`config.mk`:
```
export PLATFORM = asap7
export DESIGN_NAME = idli_uart_rx_m
export DESIGN_NICKNAME = d
export VERILOG_FILES = /design/src/rtl/idli_pkg.sv /design/src/rtl/idli_uart_rx_fifo_m.sv /design/src/rtl/idli_uart_rx_m.sv
export SDC_FILE = /design/constraint.sdc
export NUM_CORES = 1
export LEC_CHECK = 0
export ABC_AREA = 1
export BUFFER_PORTS_ARGS = -buffer_cell BUFx4_ASAP7_75t_R
export CORE_MARGIN = 1
export CORE_UTILIZATION = 51
export CORNER = TC
export CTS_CLUSTER_DIAMETER = 15
export DETAILED_ROUTE_END_ITERATION = 8
export PLACE_DENSITY = 0.7
export REMOVE_ABC_BUFFERS = 1
export SLEW_MARGIN = 20
export SYNTH_ARGS = -nofsm -noshare
export SYNTH_HDL_FRONTEND = slang
export SYNTH_SLANG_ARGS = --single-unit
```
`constraint.sdc`:
```
# times in ps, capacitances in fF
create_clock -name i_uart_gck -period 340 [get_ports i_uart_gck]
set_input_delay 17 -clock i_uart_gck [delete_from_list [all_inputs] [get_ports i_uart_gck]]
set_output_delay 17 -clock i_uart_gck [all_outputs]
set_load 3 [all_outputs]
```
`src/rtl/idli_pkg.sv`:
```
// Shared types for the idli core blocks; currently the UART receiver state encoding.
package idli_pkg;

  typedef enum logic [1:0] {
    IDLE  = 2'd0,
    START = 2'd1,
    DATA  = 2'd2,
    STOP  = 2'd3
  } uart_rx_state_t;

endpackage : idli_pkg

```
`src/rtl/idli_uart_rx_fifo_m.sv`:
```
// Single-clock byte FIFO; pointers carry one extra wrap bit to tell full from empty.
module idli_uart_rx_fifo_m #(
  parameter int DEPTH = 4
) (
  input  logic       clk,
  input  logic       rst_n,
  input  logic       push_i,
  input  logic [7:0] din_i,
  input  logic       pop_i,
  output logic       full_o,
  output logic       empty_o,
  output logic [7:0] head_o
);

  localparam int AW = $clog2(DEPTH);

  logic [AW:0] wr_ptr_q, wr_ptr_d;
  logic [AW:0] rd_ptr_q, rd_ptr_d;
  logic [7:0]  mem_q [DEPTH];
  logic        do_push;
  logic        do_pop;

  assign full_o  = (wr_ptr_q[AW] != rd_ptr_q[AW]) && (wr_ptr_q[AW-1:0] == rd_ptr_q[AW-1:0]);
  assign empty_o = (wr_ptr_q == rd_ptr_q);
  assign head_o  = mem_q[rd_ptr_q[AW-1:0]];

  // A simultaneous pop frees the slot the push needs, so a full FIFO still accepts.
  assign do_push = push_i && (!full_o || pop_i);
  assign do_pop  = pop_i && !empty_o;

  always_comb begin
    wr_ptr_d = wr_ptr_q + (do_push ? 1'b1 : 1'b0);
    rd_ptr_d = rd_ptr_q + (do_pop  ? 1'b1 : 1'b0);
  end

  always_ff @(posedge clk or negedge rst_n) begin
    if (!rst_n) begin
      wr_ptr_q <= '0;
      rd_ptr_q <= '0;
    end else begin
      wr_ptr_q <= wr_ptr_d;
      rd_ptr_q <= rd_ptr_d;
    end
  end

  // NOTE: storage has no reset; empty pointers guarantee stale entries are never presented.
  always_ff @(posedge clk) begin
    if (do_push) mem_q[wr_ptr_q[AW-1:0]] <= din_i;
  end

endmodule : idli_uart_rx_fifo_m

```
`src/rtl/idli_uart_rx_m.sv`:
```
// 8N1 UART receiver on the ungated clock: synchroniser, bit FSM, byte FIFO and
// a nibble-serial read port for EX with a sticky overflow flag.
module idli_uart_rx_m
  import idli_pkg::*;
#(
  parameter int CLKS_PER_BIT = 16,
  parameter int FIFO_DEPTH   = 4
) (
  input  logic       i_uart_gck,
  input  logic       i_uart_rst_n,
  input  logic       i_uart_rx,
  output logic       o_uart_rx_vld,
  output logic [3:0] o_uart_rx_data,
  input  logic       i_uart_rx_rd,
  output logic       o_uart_rx_ovf,
  input  logic       i_uart_ovf_clr
);

  localparam int            CW       = $clog2(CLKS_PER_BIT);
  localparam logic [CW-1:0] CNT_FULL = CW'(CLKS_PER_BIT - 1);
  localparam logic [CW-1:0] CNT_HALF = CW'(CLKS_PER_BIT / 2 - 1);

  logic [1:0]     sync_q, sync_d;
  uart_rx_state_t state_q, state_d;
  logic [CW-1:0]  cnt_q, cnt_d;
  logic [2:0]     idx_q, idx_d;
  logic [7:0]     shift_q, shift_d;
  logic           ferr_q, ferr_d;
  logic           hi_q, hi_d;
  logic           ovf_q, ovf_d;

  logic       rx_s;
  logic       sample;
  logic       push;
  logic       pop;
  logic       rd_ok;
  logic       full;
  logic       empty;
  logic [7:0] head;

  assign sync_d = {sync_q[0], i_uart_rx};
  assign rx_s   = sync_q[1];
  assign sample = (cnt_q == '0);

  // NOTE: every flop updates with <= so all state advances from the same pre-edge values.
  always_ff @(posedge i_uart_gck or negedge i_uart_rst_n) begin
    if (!i_uart_rst_n) begin
      sync_q  <= 2'b11;
      state_q <= IDLE;
      cnt_q   <= '0;
      idx_q   <= '0;
      shift_q <= '0;
      ferr_q  <= 1'b0;
      hi_q    <= 1'b0;
      ovf_q   <= 1'b0;
    end else begin
      sync_q  <= sync_d;
      state_q <= state_d;
      cnt_q   <= cnt_d;
      idx_q   <= idx_d;
      shift_q <= shift_d;
      ferr_q  <= ferr_d;
      hi_q    <= hi_d;
      ovf_q   <= ovf_d;
    end
  end

  // NOTE: defaults first so no path through the case leaves a signal unassigned (no latches).
  always_comb begin
    state_d = state_q;
    cnt_d   = sample ? cnt_q : cnt_q - 1'b1;
    idx_d   = idx_q;
    shift_d = shift_q;
    ferr_d  = ferr_q;
    unique case (state_q)
      IDLE: begin
        if (!rx_s) begin
          state_d = START;
          cnt_d   = CNT_HALF;
        end
      end
      START: begin
        if (sample) begin
          if (!rx_s) begin
            state_d = DATA;
            idx_d   = 3'd0;
            cnt_d   = CNT_FULL;
          end else begin
            state_d = IDLE;
          end
        end
      end
      DATA: begin
        if (sample) begin
          shift_d = {rx_s, shift_q[7:1]};
          cnt_d   = CNT_FULL;
          if (idx_q == 3'd7) state_d = STOP;
          else               idx_d   = idx_q + 3'd1;
        end
      end
      STOP: begin
        // After a bad stop bit the counter stays at 0, polling until the line idles.
        if (sample) begin
          if (rx_s) begin
            state_d = IDLE;
            ferr_d  = 1'b0;
          end else begin
            ferr_d  = 1'b1;
          end
        end
      end
      default: state_d = IDLE;
    endcase
  end

  always_comb begin
    push  = (state_q == STOP) && sample && rx_s && !ferr_q;
    rd_ok = i_uart_rx_rd && !empty;
    pop   = rd_ok && hi_q;
    hi_d  = hi_q ^ rd_ok;
    ovf_d = (push && full && !pop) || (ovf_q && !i_uart_ovf_clr);
  end

  idli_uart_rx_fifo_m #(
    .DEPTH (FIFO_DEPTH)
  ) u_fifo (
    .clk     (i_uart_gck),
    .rst_n   (i_uart_rst_n),
    .push_i  (push),
    .din_i   (shift_q),
    .pop_i   (pop),
    .full_o  (full),
    .empty_o (empty),
    .head_o  (head)
  );

  assign o_uart_rx_vld  = !empty;
  assign o_uart_rx_data = empty ? 4'h0 : (hi_q ? head[7:4] : head[3:0]);
  assign o_uart_rx_ovf  = ovf_q;

endmodule : idli_uart_rx_m
```
`asap7_excerpts/config.mk`:
```
# Some lines of asap7/config.mk
# The design's config.mk overrides what is set with ?=.
export DONT_USE_CELLS          = *x1p*_ASAP7* *xp*_ASAP7*
export DONT_USE_CELLS          += SDF* ICG*
export MIN_ROUTING_LAYER       ?= M2
export MIN_CLK_ROUTING_LAYER   ?= M4
export MAX_ROUTING_LAYER       ?= M7
```
`asap7_excerpts/tech.lef`:
```
# Some lines of asap7/lef/asap7_tech_1x_201209.lef
LAYER M1
  TYPE ROUTING ;
  DIRECTION VERTICAL ;
  PITCH 0.036 ;
  WIDTH 0.018 ;
END M1
LAYER M2
  TYPE ROUTING ;
  DIRECTION HORIZONTAL ;
  WIDTH 0.018 ;
  PITCH 0.045 0.036 ;
END M2
LAYER M3
  TYPE ROUTING ;
  DIRECTION VERTICAL ;
  PITCH 0.036 ;
  WIDTH 0.018 ;
END M3
LAYER M4
  TYPE ROUTING ;
  DIRECTION HORIZONTAL ;
  PITCH 0.048 ;
  WIDTH 0.024 ;
END M4
LAYER M5
  TYPE ROUTING ;
  DIRECTION VERTICAL ;
  PITCH 0.048 ;
  WIDTH 0.024 ;
END M5
LAYER M6
  TYPE ROUTING ;
  DIRECTION HORIZONTAL ;
  PITCH 0.064 ;
  WIDTH 0.032 ;
END M6
LAYER M7
  TYPE ROUTING ;
  DIRECTION VERTICAL ;
  PITCH 0.064 ;
  WIDTH 0.032 ;
  TYPE ROUTING ;
  DIRECTION VERTICAL ;
END M7
# Some lines of asap7/lef/asap7sc7p5t_28_R_1x_220121a.lef
SITE asap7sc7p5t
  CLASS CORE ;
  SIZE 0.054 BY 0.270 ;
END asap7sc7p5t
```
`asap7_excerpts/setRC.tcl`:
```
# Some lines of asap7/setRC.tcl
# Resistance in kohm and capacitance in fF, per um of wire. Final timing uses extracted values instead.
set_layer_rc -layer M2 -resistance 4.62311E-02 -capacitance 1.84542E-01
set_layer_rc -layer M3 -resistance 3.63251E-02 -capacitance 1.53955E-01
set_layer_rc -layer M4 -resistance 2.03083E-02 -capacitance 1.89434E-01
set_layer_rc -layer M5 -resistance 1.93005E-02 -capacitance 1.71593E-01
set_layer_rc -layer M6 -resistance 1.18619E-02 -capacitance 1.76146E-01
set_layer_rc -layer M7 -resistance 1.25311E-02 -capacitance 1.47030E-01
set_wire_rc -signal -resistance 3.23151E-02 -capacitance 1.73323E-01
set_wire_rc -clock -resistance 5.13971E-02 -capacitance 1.44549E-01
```
`asap7_excerpts/cells.lib`:
```
/* Excerpt of the cell library that the flow read, with its values unchanged. Cells: for some kinds
   of gate, the type with the most total area after synthesis of the first run. It also covers part
   of the worst setup path after layout of the first run. Some of that path's arcs have their delay
   table, with only the index points near the path's slews and loads. Where several tables fit an
   arc's edges, the slowest sets its delay; tables that set no delay on this path are left out. The
   other tables are samples, cut to their first index points. All files have the units and
   conditions of the first. Everything else is left out. */
/* asap7/lib/NLDM/asap7sc7p5t_AO_RVT_TT_nldm_211120.lib.gz */
library (asap7sc7p5t_AO_RVT_TT_nldm_211120) {
  delay_model : table_lookup;
  capacitive_load_unit (1,ff);
  leakage_power_unit : "1pW";
  time_unit : "1ps";
  voltage_unit : "1V";
  nom_temperature : 25;
  nom_voltage : 0.7;
  operating_conditions (PVT_0P7V_25C) {
    process : 1;
    temperature : 25;
    voltage : 0.7;
  }
  lu_table_template (delay_template_7x7_x1) {
    variable_1 : input_net_transition;
    variable_2 : total_output_net_capacitance;
  }
  cell (AOI211x1_ASAP7_75t_R) {
    area : 0.17496;
    pin (Y) {
      direction : output;
      function : "(!A1 * !B * !C) + (!A2 * !B * !C)";
      timing () {
        related_pin : "A2";
        timing_sense : negative_unate;
        timing_type : combinational;
        cell_fall (delay_template_7x7_x1) {
          index_1 ("10, 20");
          index_2 ("0.72, 1.44");
          values ( \
            "16.3811, 20.6297", \
            "19.4833, 23.7347" \
          );
        }
      }
    }
    pin (A1) {
      direction : input;
      capacitance : 0.821352;
      rise_capacitance : 0.813361;
      fall_capacitance : 0.821352;
    }
    pin (A2) {
      direction : input;
      capacitance : 0.905058;
      rise_capacitance : 0.889274;
      fall_capacitance : 0.905058;
    }
    pin (B) {
      direction : input;
      capacitance : 0.880672;
      rise_capacitance : 0.866963;
      fall_capacitance : 0.880672;
    }
    pin (C) {
      direction : input;
      capacitance : 0.96419;
      rise_capacitance : 0.96419;
      fall_capacitance : 0.96351;
    }
  }
}
/* asap7/lib/NLDM/asap7sc7p5t_INVBUF_RVT_TT_nldm_220122.lib.gz */
library (asap7sc7p5t_INVBUF_RVT_TT_nldm_211120) {
  lu_table_template (delay_template_7x7_x1) {
    variable_1 : input_net_transition;
    variable_2 : total_output_net_capacitance;
  }
  cell (BUFx4_ASAP7_75t_R) {
    area : 0.10206;
    pin (Y) {
      direction : output;
      function : "A";
      timing () {
        related_pin : "A";
        timing_sense : positive_unate;
        timing_type : combinational;
        cell_fall (delay_template_7x7_x1) {
          index_1 ("20, 40, 80");
          index_2 ("2.88, 5.76, 11.52");
          values ( \
            "31.4725, 35.1102, 41.0524", \
            "38.9116, 42.5448, 48.4766", \
            "50.9699, 54.8296, 60.9802" \
          );
        }
      }
    }
    pin (A) {
      direction : input;
      capacitance : 0.538751;
      rise_capacitance : 0.538751;
      fall_capacitance : 0.538594;
    }
  }
}
/* asap7/lib/NLDM/asap7sc7p5t_OA_RVT_TT_nldm_211120.lib.gz */
library (asap7sc7p5t_OA_RVT_TT_nldm_211120) {
  lu_table_template (delay_template_7x7_x1) {
    variable_1 : input_net_transition;
    variable_2 : total_output_net_capacitance;
  }
  cell (OA21x2_ASAP7_75t_R) {
    area : 0.10206;
    pin (Y) {
      direction : output;
      function : "(A1 * B) + (A2 * B)";
      timing () {
        related_pin : "B";
        timing_sense : positive_unate;
        timing_type : combinational;
        when : "(A1 * !A2)";
        cell_rise (delay_template_7x7_x1) {
          index_1 ("20, 40, 80");
          index_2 ("1.44, 2.88");
          values ( \
            "25.2324, 28.9025", \
            "29.2952, 33.0099", \
            "35.3927, 39.2085" \
          );
        }
      }
    }
    pin (A1) {
      direction : input;
      capacitance : 0.554684;
      rise_capacitance : 0.547145;
      fall_capacitance : 0.554684;
    }
    pin (A2) {
      direction : input;
      capacitance : 0.584891;
      rise_capacitance : 0.583924;
      fall_capacitance : 0.584891;
    }
    pin (B) {
      direction : input;
      capacitance : 0.572654;
      rise_capacitance : 0.572654;
      fall_capacitance : 0.565111;
    }
  }
  cell (OAI21x1_ASAP7_75t_R) {
    area : 0.11664;
    leakage_power () {
      value : 140.085;
    }
    pin (Y) {
      direction : output;
      function : "(!A1 * !A2) + (!B)";
    }
    pin (A1) {
      direction : input;
      capacitance : 1.1124;
      rise_capacitance : 1.1124;
      fall_capacitance : 1.09705;
    }
    pin (A2) {
      direction : input;
      capacitance : 0.952497;
      rise_capacitance : 0.952497;
      fall_capacitance : 0.952422;
    }
    pin (B) {
      direction : input;
      capacitance : 1.25069;
      rise_capacitance : 1.24855;
      fall_capacitance : 1.25069;
    }
  }
}
/* asap7/lib/NLDM/asap7sc7p5t_SEQ_RVT_TT_nldm_220123.lib */
library (asap7sc7p5t_SEQ_RVT_TT_nldm_220123) {
  lu_table_template (delay_template_7x7) {
    variable_1 : input_net_transition;
    variable_2 : total_output_net_capacitance;
  }
  power_lut_template (passive_power_template_7x1) {
    variable_1 : input_transition_time;
  }
  cell (DFFASRHQNx1_ASAP7_75t_R) {
    area : 0.37908;
    leakage_power () {
      value : 288.555;
    }
    pin (QN) {
      direction : output;
      function : "IQN";
      timing () {
        related_pin : "CLK";
        timing_sense : non_unate;
        timing_type : rising_edge;
        cell_fall (delay_template_7x7) {
          index_1 ("20, 40");
          index_2 ("2.88, 5.76");
          values ( \
            "72.3062, 85.7377", \
            "77.9739, 91.4094" \
          );
        }
      }
    }
    pin (CLK) {
      direction : input;
      capacitance : 0.462899;
      rise_capacitance : 0.462899;
      fall_capacitance : 0.461096;
      internal_power () {
        when : "(!D * !RESETN * !SETN * !QN)";
        rise_power (passive_power_template_7x1) {
          index_1 ("5, 10");
          values ( \
            "0.267014, 0.264108" \
          );
        }
      }
    }
    pin (D) {
      direction : input;
      capacitance : 0.561679;
      rise_capacitance : 0.561679;
      fall_capacitance : 0.558755;
    }
    pin (RESETN) {
      direction : input;
      capacitance : 0.73979;
      rise_capacitance : 0.73979;
      fall_capacitance : 0.737324;
    }
    pin (SETN) {
      direction : input;
      capacitance : 1.07945;
      rise_capacitance : 1.07724;
      fall_capacitance : 1.07945;
    }
    ff (IQN,IQNN) {
      clear : "!SETN";
      clocked_on : "CLK";
      next_state : "!D";
      preset : "!RESETN";
    }
  }
}
/* asap7/lib/NLDM/asap7sc7p5t_SIMPLE_RVT_TT_nldm_211120.lib.gz */
library (asap7sc7p5t_SIMPLE_RVT_TT_nldm_211120) {
  lu_table_template (delay_template_7x7_x1) {
    variable_1 : input_net_transition;
    variable_2 : total_output_net_capacitance;
  }
  cell (NAND2x1_ASAP7_75t_R) {
    area : 0.08748;
    pin (Y) {
      direction : output;
      function : "(!A) + (!B)";
      timing () {
        related_pin : "A";
        timing_sense : negative_unate;
        timing_type : combinational;
        cell_rise (delay_template_7x7_x1) {
          index_1 ("40, 80");
          index_2 ("0.72, 1.44, 2.88");
          values ( \
            "21.3315, 25.3203, 32.1452", \
            "29.1912, 34.8475, 43.9521" \
          );
        }
      }
    }
    pin (A) {
      direction : input;
      capacitance : 0.990183;
      rise_capacitance : 0.990183;
      fall_capacitance : 0.953971;
    }
    pin (B) {
      direction : input;
      capacitance : 0.990331;
      rise_capacitance : 0.988843;
      fall_capacitance : 0.990331;
    }
  }
  cell (NAND3x1_ASAP7_75t_R) {
    area : 0.16038;
    leakage_power () {
      value : 116.986;
    }
    pin (Y) {
      direction : output;
      function : "(!A) + (!B) + (!C)";
    }
    pin (A) {
      direction : input;
      capacitance : 1.29358;
      rise_capacitance : 1.29249;
      fall_capacitance : 1.29358;
    }
    pin (B) {
      direction : input;
      capacitance : 1.26033;
      rise_capacitance : 1.26033;
      fall_capacitance : 1.20717;
    }
    pin (C) {
      direction : input;
      capacitance : 1.208;
      rise_capacitance : 1.208;
      fall_capacitance : 1.14982;
    }
  }
}
```
Cells and area after synthesis of the first run, for the excerpt's cell types:

Cells by type
* DFFASRHQNx1: count 28, area of all instances 10.614 um^2
* NAND3x1: count 35, area of all instances 5.613 um^2
* OAI21x1: count 36, area of all instances 4.199 um^2
* NAND2x1: count 24, area of all instances 2.100 um^2
* OA21x2: count 14, area of all instances 1.429 um^2
* AOI211x1: count 5, area of all instances 0.875 um^2
* BUFx4: count 3, area of all instances 0.306 um^2
* types not in the excerpt (22): count 225, area of all instances 26.215 um^2
* total: count 370, area of all instances 51.351 um^2

Slew, load and delay along the final worst setup path of the first run:

With extracted wires. A load is pins plus wire; the timer also models wire resistance, so a delay can differ from the table's value at that load.

* kind: register to output
* clock arrival at the launching flip-flop: 60.0 ps

Arcs
* DFFASRHQNx1: arc CLK->QN, transitions rise->fall, input wire delay 0.0 ps, input transition 29.8 ps, load capacitance 2.92 fF, arc delay 75.2 ps
* BUFx3: arc A->Y, transitions fall->fall, input wire delay 0.1 ps, input transition 38.6 ps, load capacitance 19.45 fF, arc delay 46.9 ps
* NAND2x1: arc A->Y, transitions fall->rise, input wire delay 5.3 ps, input transition 55.0 ps, load capacitance 0.63 fF, arc delay 23.7 ps
* OA21x2: arc B->Y, transitions rise->rise, input wire delay 0.0 ps, input transition 23.0 ps, load capacitance 0.61 fF, arc delay 23.7 ps
* OA21x2: arc A1->Y, transitions rise->rise, input wire delay 0.0 ps, input transition 10.2 ps, load capacitance 0.98 fF, arc delay 21.4 ps
* AOI211x1: arc A2->Y, transitions rise->fall, input wire delay 0.1 ps, input transition 11.0 ps, load capacitance 0.95 fF, arc delay 18.0 ps
* BUFx4: arc A->Y, transitions fall->fall, input wire delay 0.1 ps, input transition 23.4 ps, load capacitance 3.35 fF, arc delay 33.2 ps

* data arrival time: 308.3 ps
* data required time: 323.0 ps
* slack: 14.7 ps

==> key figures, run 1 <==
Yosys
  – Seq/Total Area, Yosys: 0.388
  – Compound-Gate Fraction of Synth Area: 0.196
  – Ys Warns: 1
  – Async S/R FF share, synth: 0.467
  – Post-Syn Area: 51.4 µm²
  – Xor and xnor area share after synthesis: 0.0318
  – Synth top area share: 0.207
  – Main combinational cell family by area after synthesis: simple AND/OR/NAND/NOR gates
  – Synth area leaders: DFFASRHQNx1 (21%), DFFHQNx1 (18%), NAND3x1 (11%), OAI21x1 (8.2%), AO21x1 (6.5%)
  – #FFs+latches synth: 60
  – Simple-gate share of the synthesized area: 0.287
  – Top_reg_cell synth: DFFHQNx1
  – Area leader, netlist: DFFASRHQNx1
  – Synthesized area per cell: 0.139 µm²
  – Adder-Cell Fraction of Synth Area: 0
  – Post-synth cell types: 29
  – Cells after Synth: 370

STA
  – Final min period: 325 ps
  – Final WS setup: 14.7 ps
  – Final hold violations: 0
  – RSZ-0062 raised after global routing: false
  – Max Clock Freq: 3070 MHz
  – Setup violations, final: 0
  – Slew @ Worst Pin: 164 ps
  – Max-slew headroom: 0.489
  – Slew Limit Fails: 0
  – Clock Skews: 5.78 ps
  – TNS Setup: 0 ps
  – WHS: 9.40 ps
  – Fin crit share: 0.957

Critical path
  – Reg2Reg Depth: 6
  – Startpoint Class: flip-flop
  – Crit path arrival time: 308 ps
  – Top delay family on crit path: buffers and inverters
  – Required @ worst endpoint: 323 ps
  – Worst path depth: 6
  – CP dominant cell by count: OA21x2
  – Worst Path Buf+Inv: 2
  – CP endpoint kind: output pin
  – Maximum fanout along the worst path: 23
  – Crit Path Class: reg -> out
  – Critical path's slowest cell: DFFASRHQNx1
  – Crit-path cells: BUFx3 > NAND2x1 > OA21x2 > OA21x2 > AOI211x1 > BUFx4
  – CP peak stage delay: 75 ps

Floorplanning
  – Rows: 36
  – Die H: 12.0 µm
  – Die W: 12.0 µm
  – Die area: 145 µm²
  – Starting Density: 0.529
  – Core ar.: 97.1 µm²
  – I/O pins: 11

Cells and area
  – Synth-to-layout area growth: 10.9%
  – Layout cell share with drive strength beyond 1: 0.229
  – Fin util: 0.586
  – Post-layout nets: 424
  – ANT cells: 0

Global route
  – GRT overflow: 0
  – First-pass GRT wire length: 1370 µm
  – Number of global-route vias before repair: 2,956
  – Largest net degree at the start of global routing: 35
  – GRT Resource Usage Total: 0.0717

Power and ir drop
  – Pint: 0.000451 W
  – Clk network pwr share: 0.184
  – Sequential power share: 0.335
  – Leak: 43.5 nW
  – Max rail drop VDD: 8.91 mV
  – Switching Share: 0.400
  – Psw: 0.000301 W
  – Pwr/cell area: 13,200 mW/mm²
  – Final Power: 0.000753 W
  – Combinational Power Share: 0.481

CTS
  – Clk pin slew, worst setup/hold paths: 30 ps
  – Worst skew pair latency: 60 ps
  – Longest Clk Path Bufs: 2
  – CTS buffer count: 9
  – H-tree depth: 3
  – CTS Sinks: 60
  – CTS tree: built
  – Root Driver: BUFx2

Drt
  – Routed M4 length: 45 µm
  – Drt drc: 0
  – M2 WL: 344 µm
  – Post-route ant nets: 0
  – Post-Route WL: 823 µm
  – Initial DRC Count: 86
  – DR pass1 iterations: 4
  – Routed vias: 3,132
  – Post-DR vias/cell: 6.31
  – Wire per inst: 1.66 µm
  – DR WL M3: 421 µm

Place
  – Setup slack at placement: 18.6 ps
  – GP Congestion: 0.551
  – Hpwl dp: 552 µm
  – IO Port Bufs: 10

Flow run
  – Maxcap violations: 0

Worst hold path
  – Hold Path Class: in -> async

Status
  – Status: complete, no violations
cell type report:
cell class                      instances  area (µm²)
Fill cell                             546        40.2
Inverter                               65        2.87
Tie cell                               28        1.22
Multi-Input combinational cell        224        26.5
Clock buffer                           16        1.46
Sequential cell                        60        19.9
Timing Repair Buffer                   31        2.87
Tap cell                               72        2.10
routing by layer:
metal	up-vias	track usage	share of wire
M6	0	0	0
M4	16	0.0179	0.055
M7	-	0	0
M2	1763	0.165	0.42
M5	0	0.0163	0.013
M1	1246	-	-
M3	107	0.149	0.51
sequential cells by signal, summed over array words and instances, names as in the netlist:
register	cells
cnt_q	4
ferr_q	1
hi_q	1
idx_q	3
o_uart_rx_ovf	1
shift_q	8
state_q	2
sync_q	2
u_fifo.mem_q	32
u_fifo.rd_ptr_q	3
u_fifo.wr_ptr_q	3
worst register-to-register path: stages, from the launching register on:
cell,delay [ps]
DFFASRHQNx1,78
AND4x1,42
NAND3x1,49
NOR2x2,36
NAND2x2,55
OAI21x1,30
NAND2x2,19
per-stage QoR:
step | area, µm² | cells
floorplan | 50.5 | 377
global placement | 54.9 | 472
detailed placement | 54.9 | 472
CTS | 56.8 | 495
global route | 56.9 | 496
finish | 56.9 | 496
power groups by stage:
| stage | clock [W] | sequential (W) | combinational, W |
|---|---|---|---|
| after CTS | 0.000140 | 0.000253 | 0.000361 |
| after detailed placement | 0 | 0.000261 | 0.000358 |
| after global placement | 0 | 0.000260 | 0.000355 |
| after floorplan | 0 | 0.000288 | 0.000241 |
| final | 0.000138 | 0.000252 | 0.000362 |
| after global routing | 0.000146 | 0.000254 | 0.000377 |
cells in the final DEF, fill, tap and decap left out, types with 3 or more instances in the layout:
cell type    netlist  final
AO21x1            38     38
NAND2x1           24     24
BUFx4              3     11
BUFx2             10     18
INVx1             65     63
XOR2x2             6      6
BUFx4f             2      3
NOR2x1            21     21
AND3x1            10     10
BUFx3              1     12
DFFASRHQNx1       28     28
NAND2x2           22     22
OA21x2            14     14
NAND3x1           35     35
OAI21x1           36     36
DFFHQNx1          32     32
TIEHIx1            1     28
AOI211x1           5      5
logic make-up (layout without fill, tap and decap cells):
family / count (synthesis) / in the layout
compound gates: 95 / 95
simple gates: 119 / 119
other cells: 1 / 28
buf+inv: 85 / 112
xor+xnor: 10 / 10
flops: 60 / 60
synth_stat cells (2+ instances only):
master	count
AND3x1	10
AO21x1	38
AOI211x1	5
BUFx2	10
BUFx4	3
BUFx4f	2
BUFx6f	3
DFFASRHQNx1	28
DFFHQNx1	32
INVx1	65
NAND2x1	24
NAND2x2	22
NAND3x1	35
NOR2x1	21
NOR3x2	2
OA21x2	14
OAI21x1	36
OR3x1	2
XNOR2x1	2
XNOR2x2	2
XOR2x2	6
final timing paths:
kind                                         start            endpoint  slack (ps)
worst max-delay path            u_fifo.rd_ptr_q[0]   o_uart_rx_data[3]          15
worst min-delay path                  i_uart_rst_n          shift_q[1]           9
worst max register to register            cnt_q[1]  u_fifo.mem_q[3][6]          15
worst min register to register           sync_q[0]           sync_q[1]          46
max in group asynchronous             i_uart_rst_n           sync_q[1]         266
min in group i_uart_gck                  i_uart_rx           sync_q[0]          12
what timing repair did:
action / 4_1_cts / 5_1_grt
setup buffers: 0 / 1
gates resized for setup: 1 / 0
hold buffers: 7 / 0
setup endpoints to repair: 4 / 3
hold endpoints to repair: 30 / 0
Power figures use the tool's default switching activity.
==> run 2: changes to the inputs <==
--- a/config.mk
+++ b/config.mk
@@ -12,9 +12,11 @@
 export CORNER = TC
 export CTS_CLUSTER_DIAMETER = 15
 export DETAILED_ROUTE_END_ITERATION = 8
-export PLACE_DENSITY = 0.7
+export PLACE_DENSITY = 0.69
 export REMOVE_ABC_BUFFERS = 1
 export SLEW_MARGIN = 20
 export SYNTH_ARGS = -nofsm -noshare
 export SYNTH_HDL_FRONTEND = slang
+export SYNTH_HIERARCHICAL = 1
+export SYNTH_MINIMUM_KEEP_SIZE = 0
 export SYNTH_SLANG_ARGS = --single-unit
==> key figures, run 2 <==
Yosys
  – Xor and xnor area share after synthesis: 0.0417 (+0.00989)
  – Adder-Cell Fraction of Synth Area: 0 (unchanged)
  – Synth area leaders: DFFASRHQNx1 (19%), DFFHQNx1 (17%), NAND3x1 (10%), OAI21x1 (9.3%), NAND2x1 (7.8%)
  – Ys Warns: 33 (+32)
  – Top_reg_cell synth: DFFHQNx1
  – Async S/R FF share, synth: 0.467 (unchanged)
  – Seq/Total Area, Yosys: 0.361 (-0.0275)
  – Count leader, synth: INVx1
  – Main combinational cell family by area after synthesis: simple AND/OR/NAND/NOR gates
  – Post-Syn Area: 55.3 µm² (+7.6%)
  – Synthesized area per cell: 0.136 µm² (-1.9%)
  – #FFs+latches synth: 60 (unchanged)
  – Simple-gate share of the synthesized area: 0.298 (+0.0111)
  – Area leader, netlist: DFFASRHQNx1
  – Synth top area share: 0.192 (-0.0146)
  – Post-synth cell types: 35 (+21%)
  – Top post-synthesis cells by count: INVx1 (58), NAND2x1 (49), AO21x1 (44), OAI21x1 (44), NAND3x1 (36)
  – Compound-Gate Fraction of Synth Area: 0.200 (+0.00352)
  – Cells after Synth: 406 (+9.7%)

Power and ir drop
  – Pwr/cell area: 15,200 mW/mm² (+15%)
  – Max rail drop VDD: 10.3 mV (+16%)
  – Pint: 0.000555 W (+23%)
  – Leak: 49.8 nW (+14%)
  – Psw: 0.000403 W (+34%)
  – Clk network pwr share: 0.168 (-0.016)
  – Sequential power share: 0.268 (-0.067)
  – Switching Share: 0.420 (+0.0200)
  – Combinational Power Share: 0.565 (+0.084)

STA
  – Setup violations, final: 0 (unchanged)
  – Max-slew headroom: 0.542 (+0.0535)
  – Slew @ Worst Pin: 146 ps (-17.1 ps)
  – Final min period: 326 ps (+0.440 ps)
  – TNS Setup: 0 ps (unchanged)
  – Fin crit share: 0.958 (+0.00129)
  – Final WS setup: 14.3 ps (-0.440 ps)
  – RSZ-0062 raised after global routing: true
  – Final hold violations: 0 (unchanged)
  – Slew Limit Fails: 0 (unchanged)
  – Max Clock Freq: 3070 MHz (-0.13%)
  – Clock Skews: 5.25 ps (-0.530 ps)

Floorplanning
  – Die W: 12.4 µm (+3.1%)
  – Die H: 12.4 µm (+3.1%)
  – Core ar.: 106 µm² (+9.5%)
  – Starting Density: 0.519 (-0.00937)
  – Rows: 38 (+5.6%)
  – I/O pins: 11 (unchanged)
  – Die area: 154 µm² (+6.3%)

Drt
  – Top sig layer: M5
  – DR WL M3: 456 µm (+8.3%)
  – Post-DR vias/cell: 6.05 (-4.2%)
  – Routed M4 length: 44 µm (-2.2%)
  – Drt drc: 0 (unchanged)
  – DR pass1 iterations: 3 (-1)
  – Initial DRC Count: 37 (-57%)
  – Wire per inst: 1.57 µm (-5.6%)
  – Post-route ant nets: 0 (unchanged)
  – Post-Route WL: 869 µm (+5.6%)
  – M2 WL: 350 µm (+1.7%)
  – Routed vias: 3,356 (+7.2%)

Place
  – IO Port Bufs: 10 (unchanged)
  – Setup slack at placement: 13.6 ps (-4.98 ps)
  – GP Congestion: 0.516 (-6.2%)
  – Hpwl dp: 616 µm (+12%)

Critical path
  – CP endpoint kind: output pin
  – Crit Path Class: reg -> out
  – Reg2reg setup slack: 15 ps (about the same)
  – Crit-path cells: BUFx6f > INVx3 > AO21x1 > AO21x1 > NAND2x1 > OA21x2 > OA21x2 > BUFx4
  – Startpoint Class: flip-flop
  – CP peak stage delay: 69 ps (-7 ps)
  – Maximum fanout along the worst path: 9 (-61%)
  – Crit path arrival time: 309 ps (about the same)
  – Critical path's slowest cell: DFFASRHQNx1
  – Required @ worst endpoint: 323 ps (about the same)

Cells and area
  – Number of fill cells: 567 (+3.8%)
  – Area of the multi-input gates: 29.8 µm² (+13%)
  – Synth-to-layout area growth: 13.9%
  – Commonest cells after routing, fill and taps aside: INVx1 (56), NAND2x1 (49), OAI21x1 (44), AO21x1 (44), NAND3x1 (36)
  – Post-layout nets: 479 (+13%)
  – Most common library cell in the layout ignoring fill and taps: INVx1
  – FF/Latch Area: 19.9 µm² (unchanged)
  – Max FFs per register: 32 (unchanged)
  – Layout cell share with drive strength beyond 1: 0.259 (+0.0301)
  – ANT cells: 0 (unchanged)

Global route
  – First-pass GRT wire length: 1450 µm (+6.1%)
  – GRT overflow: 0 (unchanged)
  – Number of global-route vias before repair: 3,199 (+8.2%)
  – GRT Resource Usage Total: 0.0743 (+0.00258)
  – Largest net degree at the start of global routing: 34 (-2.9%)

CTS
  – CTS Sinks: 60 (unchanged)
  – H-tree depth: 3 (unchanged)
  – CTS buffer count: 9 (unchanged)
  – Worst skew pair latency: 63 ps (+2 ps)
  – Root Driver: BUFx2
  – Longest Clk Path Bufs: 2 (unchanged)
  – CTS tree: built
  – Clk pin slew, worst setup/hold paths: 31 ps (about the same)

Worst hold path
  – Hold Path Class: in -> async

Flow run
  – Maxcap violations: 0 (unchanged)

Status
  – Status: complete, no violations
run 2: cell types whose count changed after synthesis, moves of 6 or more:
cell	change
INVx1	-7
OR3x1	+10
AND3x1	-7
AO21x1	+6
OAI21x1	+8
NOR2x1	-11
NAND2x1	+25
run 2: through the flow:
step                      hold WS (ps)  cell area [µm²]  utilization  std cells  power, W
after floorplan                  -9.67             54.0            -        412  0.000663
after detailed placement          29.6             58.9        0.554        516  0.000767
after global placement            29.6             58.9        0.554        516  0.000764
after CTS                        0.362             61.6        0.579        542  0.000935
after global routing              4.68             62.9        0.592        555  0.000996
final                             6.39             62.9        0.592        555  0.000958
run 2: final timing paths:
kind | cells after the start | endpoint | start
min in group i_uart_gck | 4 | hi_q | i_uart_rx_rd
setup reg to reg | 10 | u_fifo/mem_q[1][6] | u_fifo/rd_ptr_q[1]
max in group asynchronous | 3 | sync_q[1] | i_uart_rst_n
setup / recovery | 8 | o_uart_rx_data[1] | u_fifo/rd_ptr_q[1]
hold reg to reg | 1 | sync_q[1] | sync_q[0]
hold / removal | 3 | hi_q | i_uart_rst_n
run 2: repair_timing:
item                       in CTS  in global routing
resized for setup               9                  7
setup buffers                   2                 11
hold endpoints to repair       30                  2
pin swaps                       0                  3
hold buffers                    8                  2
setup endpoints to repair       4                 37
run 2: area by class of cell:
cell class,count,share of cell area
Clock buffer,14,0.0250
Clock inverter,2,0.00232
Timing Repair Buffer,51,0.0778
Multi-Input combinational cell,260,0.474
Sequential cell,60,0.317
Tap cell,76,0.0352
Inverter,64,0.0493
Tie cell,28,0.0195
run 2: critical path, delay by kind of cell (launching register included):
kind            cells  cell delay, ps
compound gates      4              91
flops               1              69
buf+inv             3              68
simple gates        1              15
run 2: cell families (layout without fill, tap and decap cells):
logic type             Yosys count  in the layout
AO/OA/AOI/OAI                  106            106
XOR/XNOR                        14             14
buffers and inverters           84            131
flip-flops                      60             60
other                            2             28
AND/OR/NAND/NOR                140            140
run 2: power by group through the flow:
stage	clock network (W)	registers (W)	logic, W
after floorplan	0	0.000304	0.000359
after global placement	0	0.000265	0.000499
after detailed placement	0	0.000265	0.000502
final	0.000161	0.000256	0.000541
after CTS	0.000163	0.000257	0.000516
after global routing	0.000170	0.000259	0.000567
run 2: per-layer routing:
metal  GRT usage  vias up
M7             0        -
M6             0        0
M5        0.0261        0
M4        0.0176       18
M3         0.155       82
M2         0.163     1860
M1             -     1396
==> run 3: changes to the inputs <==
--- a/config.mk
+++ b/config.mk
@@ -7,6 +7,7 @@
 export LEC_CHECK = 0
 export ABC_AREA = 1
 export BUFFER_PORTS_ARGS = -buffer_cell BUFx4_ASAP7_75t_R
+export CORE_ASPECT_RATIO = 0.7
 export CORE_MARGIN = 1
 export CORE_UTILIZATION = 51
 export CORNER = TC
==> key figures, run 3 (same netlist as run 2, synthesis figures left out) <==
Worst hold path
  – Hold Path Origin: i_uart_rx_rd
  – Hold Path Stages: 3
  – Endpoint, Worst Hold: hi_q
  – Hold Path Class: in -> reg

Place
  – Setup slack at placement: 0.299 ps (-13.3 ps)
  – IO Port Bufs: 10 (unchanged)
  – GP Congestion: 0.536 (+3.8%)
  – Hpwl dp: 654 µm (+6.1%)

Drt
  – Post-Route WL: 933 µm (+7.4%)
  – Post-DR vias/cell: 6.44 (+6.5%)
  – DR WL M3: 435 µm (-4.6%)
  – Wire per inst: 1.74 µm (+11%)
  – Initial DRC Count: 95 (+160%)
  – DR pass1 iterations: 3 (unchanged)
  – Top sig layer: M5
  – Post-route ant nets: 0 (unchanged)
  – Routed M4 length: 68 µm (+55%)
  – Drt drc: 0 (unchanged)
  – Routed vias: 3,458 (+3.0%)
  – M2 WL: 415 µm (+19%)

STA
  – Final hold violations: 0 (unchanged)
  – Slew Limit Fails: 0 (unchanged)
  – Final min period: 327 ps (+1.31 ps)
  – RSZ-0062 raised after global routing: false
  – Max-slew headroom: 0.499 (-0.0431)
  – Max Clock Freq: 3060 MHz (-0.40%)
  – Fin crit share: 0.962 (+0.00386)
  – TNS Setup: 0 ps (unchanged)
  – Final WS setup: 13.0 ps (-1.31 ps)
  – Setup violations, final: 0 (unchanged)
  – Clock Skews: 4.06 ps (-1.19 ps)
  – Slew @ Worst Pin: 160 ps (+13.8 ps)

Floorplanning
  – Die area: 155 µm² (+0.43%)
  – Core ar.: 104 µm² (-2.7%)
  – Rows: 31 (-18%)
  – I/O pins: 11 (unchanged)
  – Starting Density: 0.534 (+0.0144)
  – Die W: 14.4 µm (+16%)
  – Die H: 10.7 µm (-14%)

Cells and area
  – Synth-to-layout area growth: 12.2%
  – Max FFs per register: 32 (unchanged)
  – Number of fill cells: 554 (-2.3%)
  – Commonest cells after routing, fill and taps aside: INVx1 (56), NAND2x1 (49), OAI21x1 (44), AO21x1 (44), NAND3x1 (36)
  – Most common library cell in the layout ignoring fill and taps: INVx1
  – Post-layout nets: 476 (-0.63%)
  – ANT cells: 0 (unchanged)
  – Layout cell share with drive strength beyond 1: 0.253 (-0.00624)

Critical path
  – R2r startpoint: u_fifo/rd_ptr_q[2]
  – R2r endpoint: u_fifo/mem_q[0][7]
  – Reg2Reg Depth: 9 (-1)
  – Crit Path Class: reg -> out
  – Required @ worst endpoint: 323 ps (about the same)
  – Crit path arrival time: 310 ps (about the same)
  – CP endpoint kind: output pin
  – Reg2reg setup slack: 16 ps (about the same)
  – Startpoint Class: flip-flop
  – Maximum fanout along the worst path: 12 (+3)

CTS
  – Worst skew pair latency: 61 ps (-2 ps)
  – Clk pin slew, worst setup/hold paths: 21 ps (-10 ps)
  – Longest Clk Path Bufs: 2 (unchanged)
  – CTS tree: built
  – CTS Sinks: 60 (unchanged)
  – Root Driver: BUFx4
  – H-tree depth: 3 (unchanged)
  – CTS buffer count: 9 (unchanged)

Global route
  – Largest net degree at the start of global routing: 34 (unchanged)
  – GRT Resource Usage Total: 0.0785 (+0.00419)
  – GRT overflow: 0 (unchanged)
  – Number of global-route vias before repair: 3,261 (+1.9%)
  – First-pass GRT wire length: 1530 µm (+5.4%)

Flow run
  – Maxcap violations: 0 (unchanged)

Status
  – Status: complete, no violations

Power and ir drop
  – Max rail drop VDD: 4.79 mV (-54%)
  – Pwr/cell area: 15,000 mW/mm² (-1.2%)
  – Leak: 49.3 nW (-1.1%)
[run 3: worst max-delay path by stage]
stage,startpoint,endpoint,slack [ps],cells after the start
2_1_floorplan,u_fifo/wr_ptr_q[1],u_fifo/wr_ptr_q[2],-257,3
3_3_place_gp,u_fifo/rd_ptr_q[2],u_fifo/wr_ptr_q[2],8,9
3_5_place_dp,u_fifo/rd_ptr_q[2],u_fifo/wr_ptr_q[2],0.3,9
4_1_cts,u_fifo/rd_ptr_q[0],u_fifo/wr_ptr_q[2],2,10
5_1_grt,u_fifo/rd_ptr_q[1],o_uart_rx_data[0],2,8
6_report,u_fifo/rd_ptr_q[1],o_uart_rx_data[0],13,8
[run 3: cell type report]
class | count | area, µm² | area share
timing repair buffer | 48 | 4.71 | 0.0760
tap | 62 | 1.81 | 0.0292
inverter | 64 | 3.05 | 0.0492
clock buffer | 15 | 1.43 | 0.0230
sequential | 60 | 19.9 | 0.322
tie | 28 | 1.22 | 0.0198
multi-input combinational | 260 | 29.8 | 0.481
[run 3: timing repair]
action	in CTS	in global routing
endpoints found under the hold margin	30	1
resized for setup	7	2
hold buffers	6	1
endpoints found under the setup margin	4	21
setup buffers	1	11
pin swaps	0	2
[run 3: power by group]
part / leakage (nW) / internal, W / switching [W] / total, W
Sequential: 11.5 / 0.000229 / 0.0000298 / 0.000259
Combinational: 36.2 / 0.000239 / 0.000294 / 0.000533
Clock: 1.60 / 0.0000693 / 0.0000711 / 0.000140
[run 3: layer usage]
metal / global-route usage / up-vias
M7: 0 / -
M6: 0 / 0
M5: 0.0175 / 0
M4: 0.0240 / 16
M3: 0.147 / 136
M2: 0.194 / 1915
M1: - / 1391
[run 3: stage by stage]
step                hold WS, ps  total power, W   util  std cells  cell area [µm²]
global placement           29.6        0.000770  0.567        503             58.7
detailed placement         29.6        0.000774  0.567        503             58.7
finish                     6.44        0.000932  0.599        537             62.0
global route               2.88        0.000967  0.599        537             62.0
floorplan                 -9.67        0.000663      -        412             54.0
CTS                      0.0786        0.000920  0.588        525             60.8
[run 3: worst max-delay path: stages (launching register included)]
cell	delay, ps
DFFASRHQNx1	64
BUFx6f	29
INVx2	20
AO21x1	26
AO21x1	23
NAND2x1	15
OA21x2	23
OA21x2	21
BUFx4	25
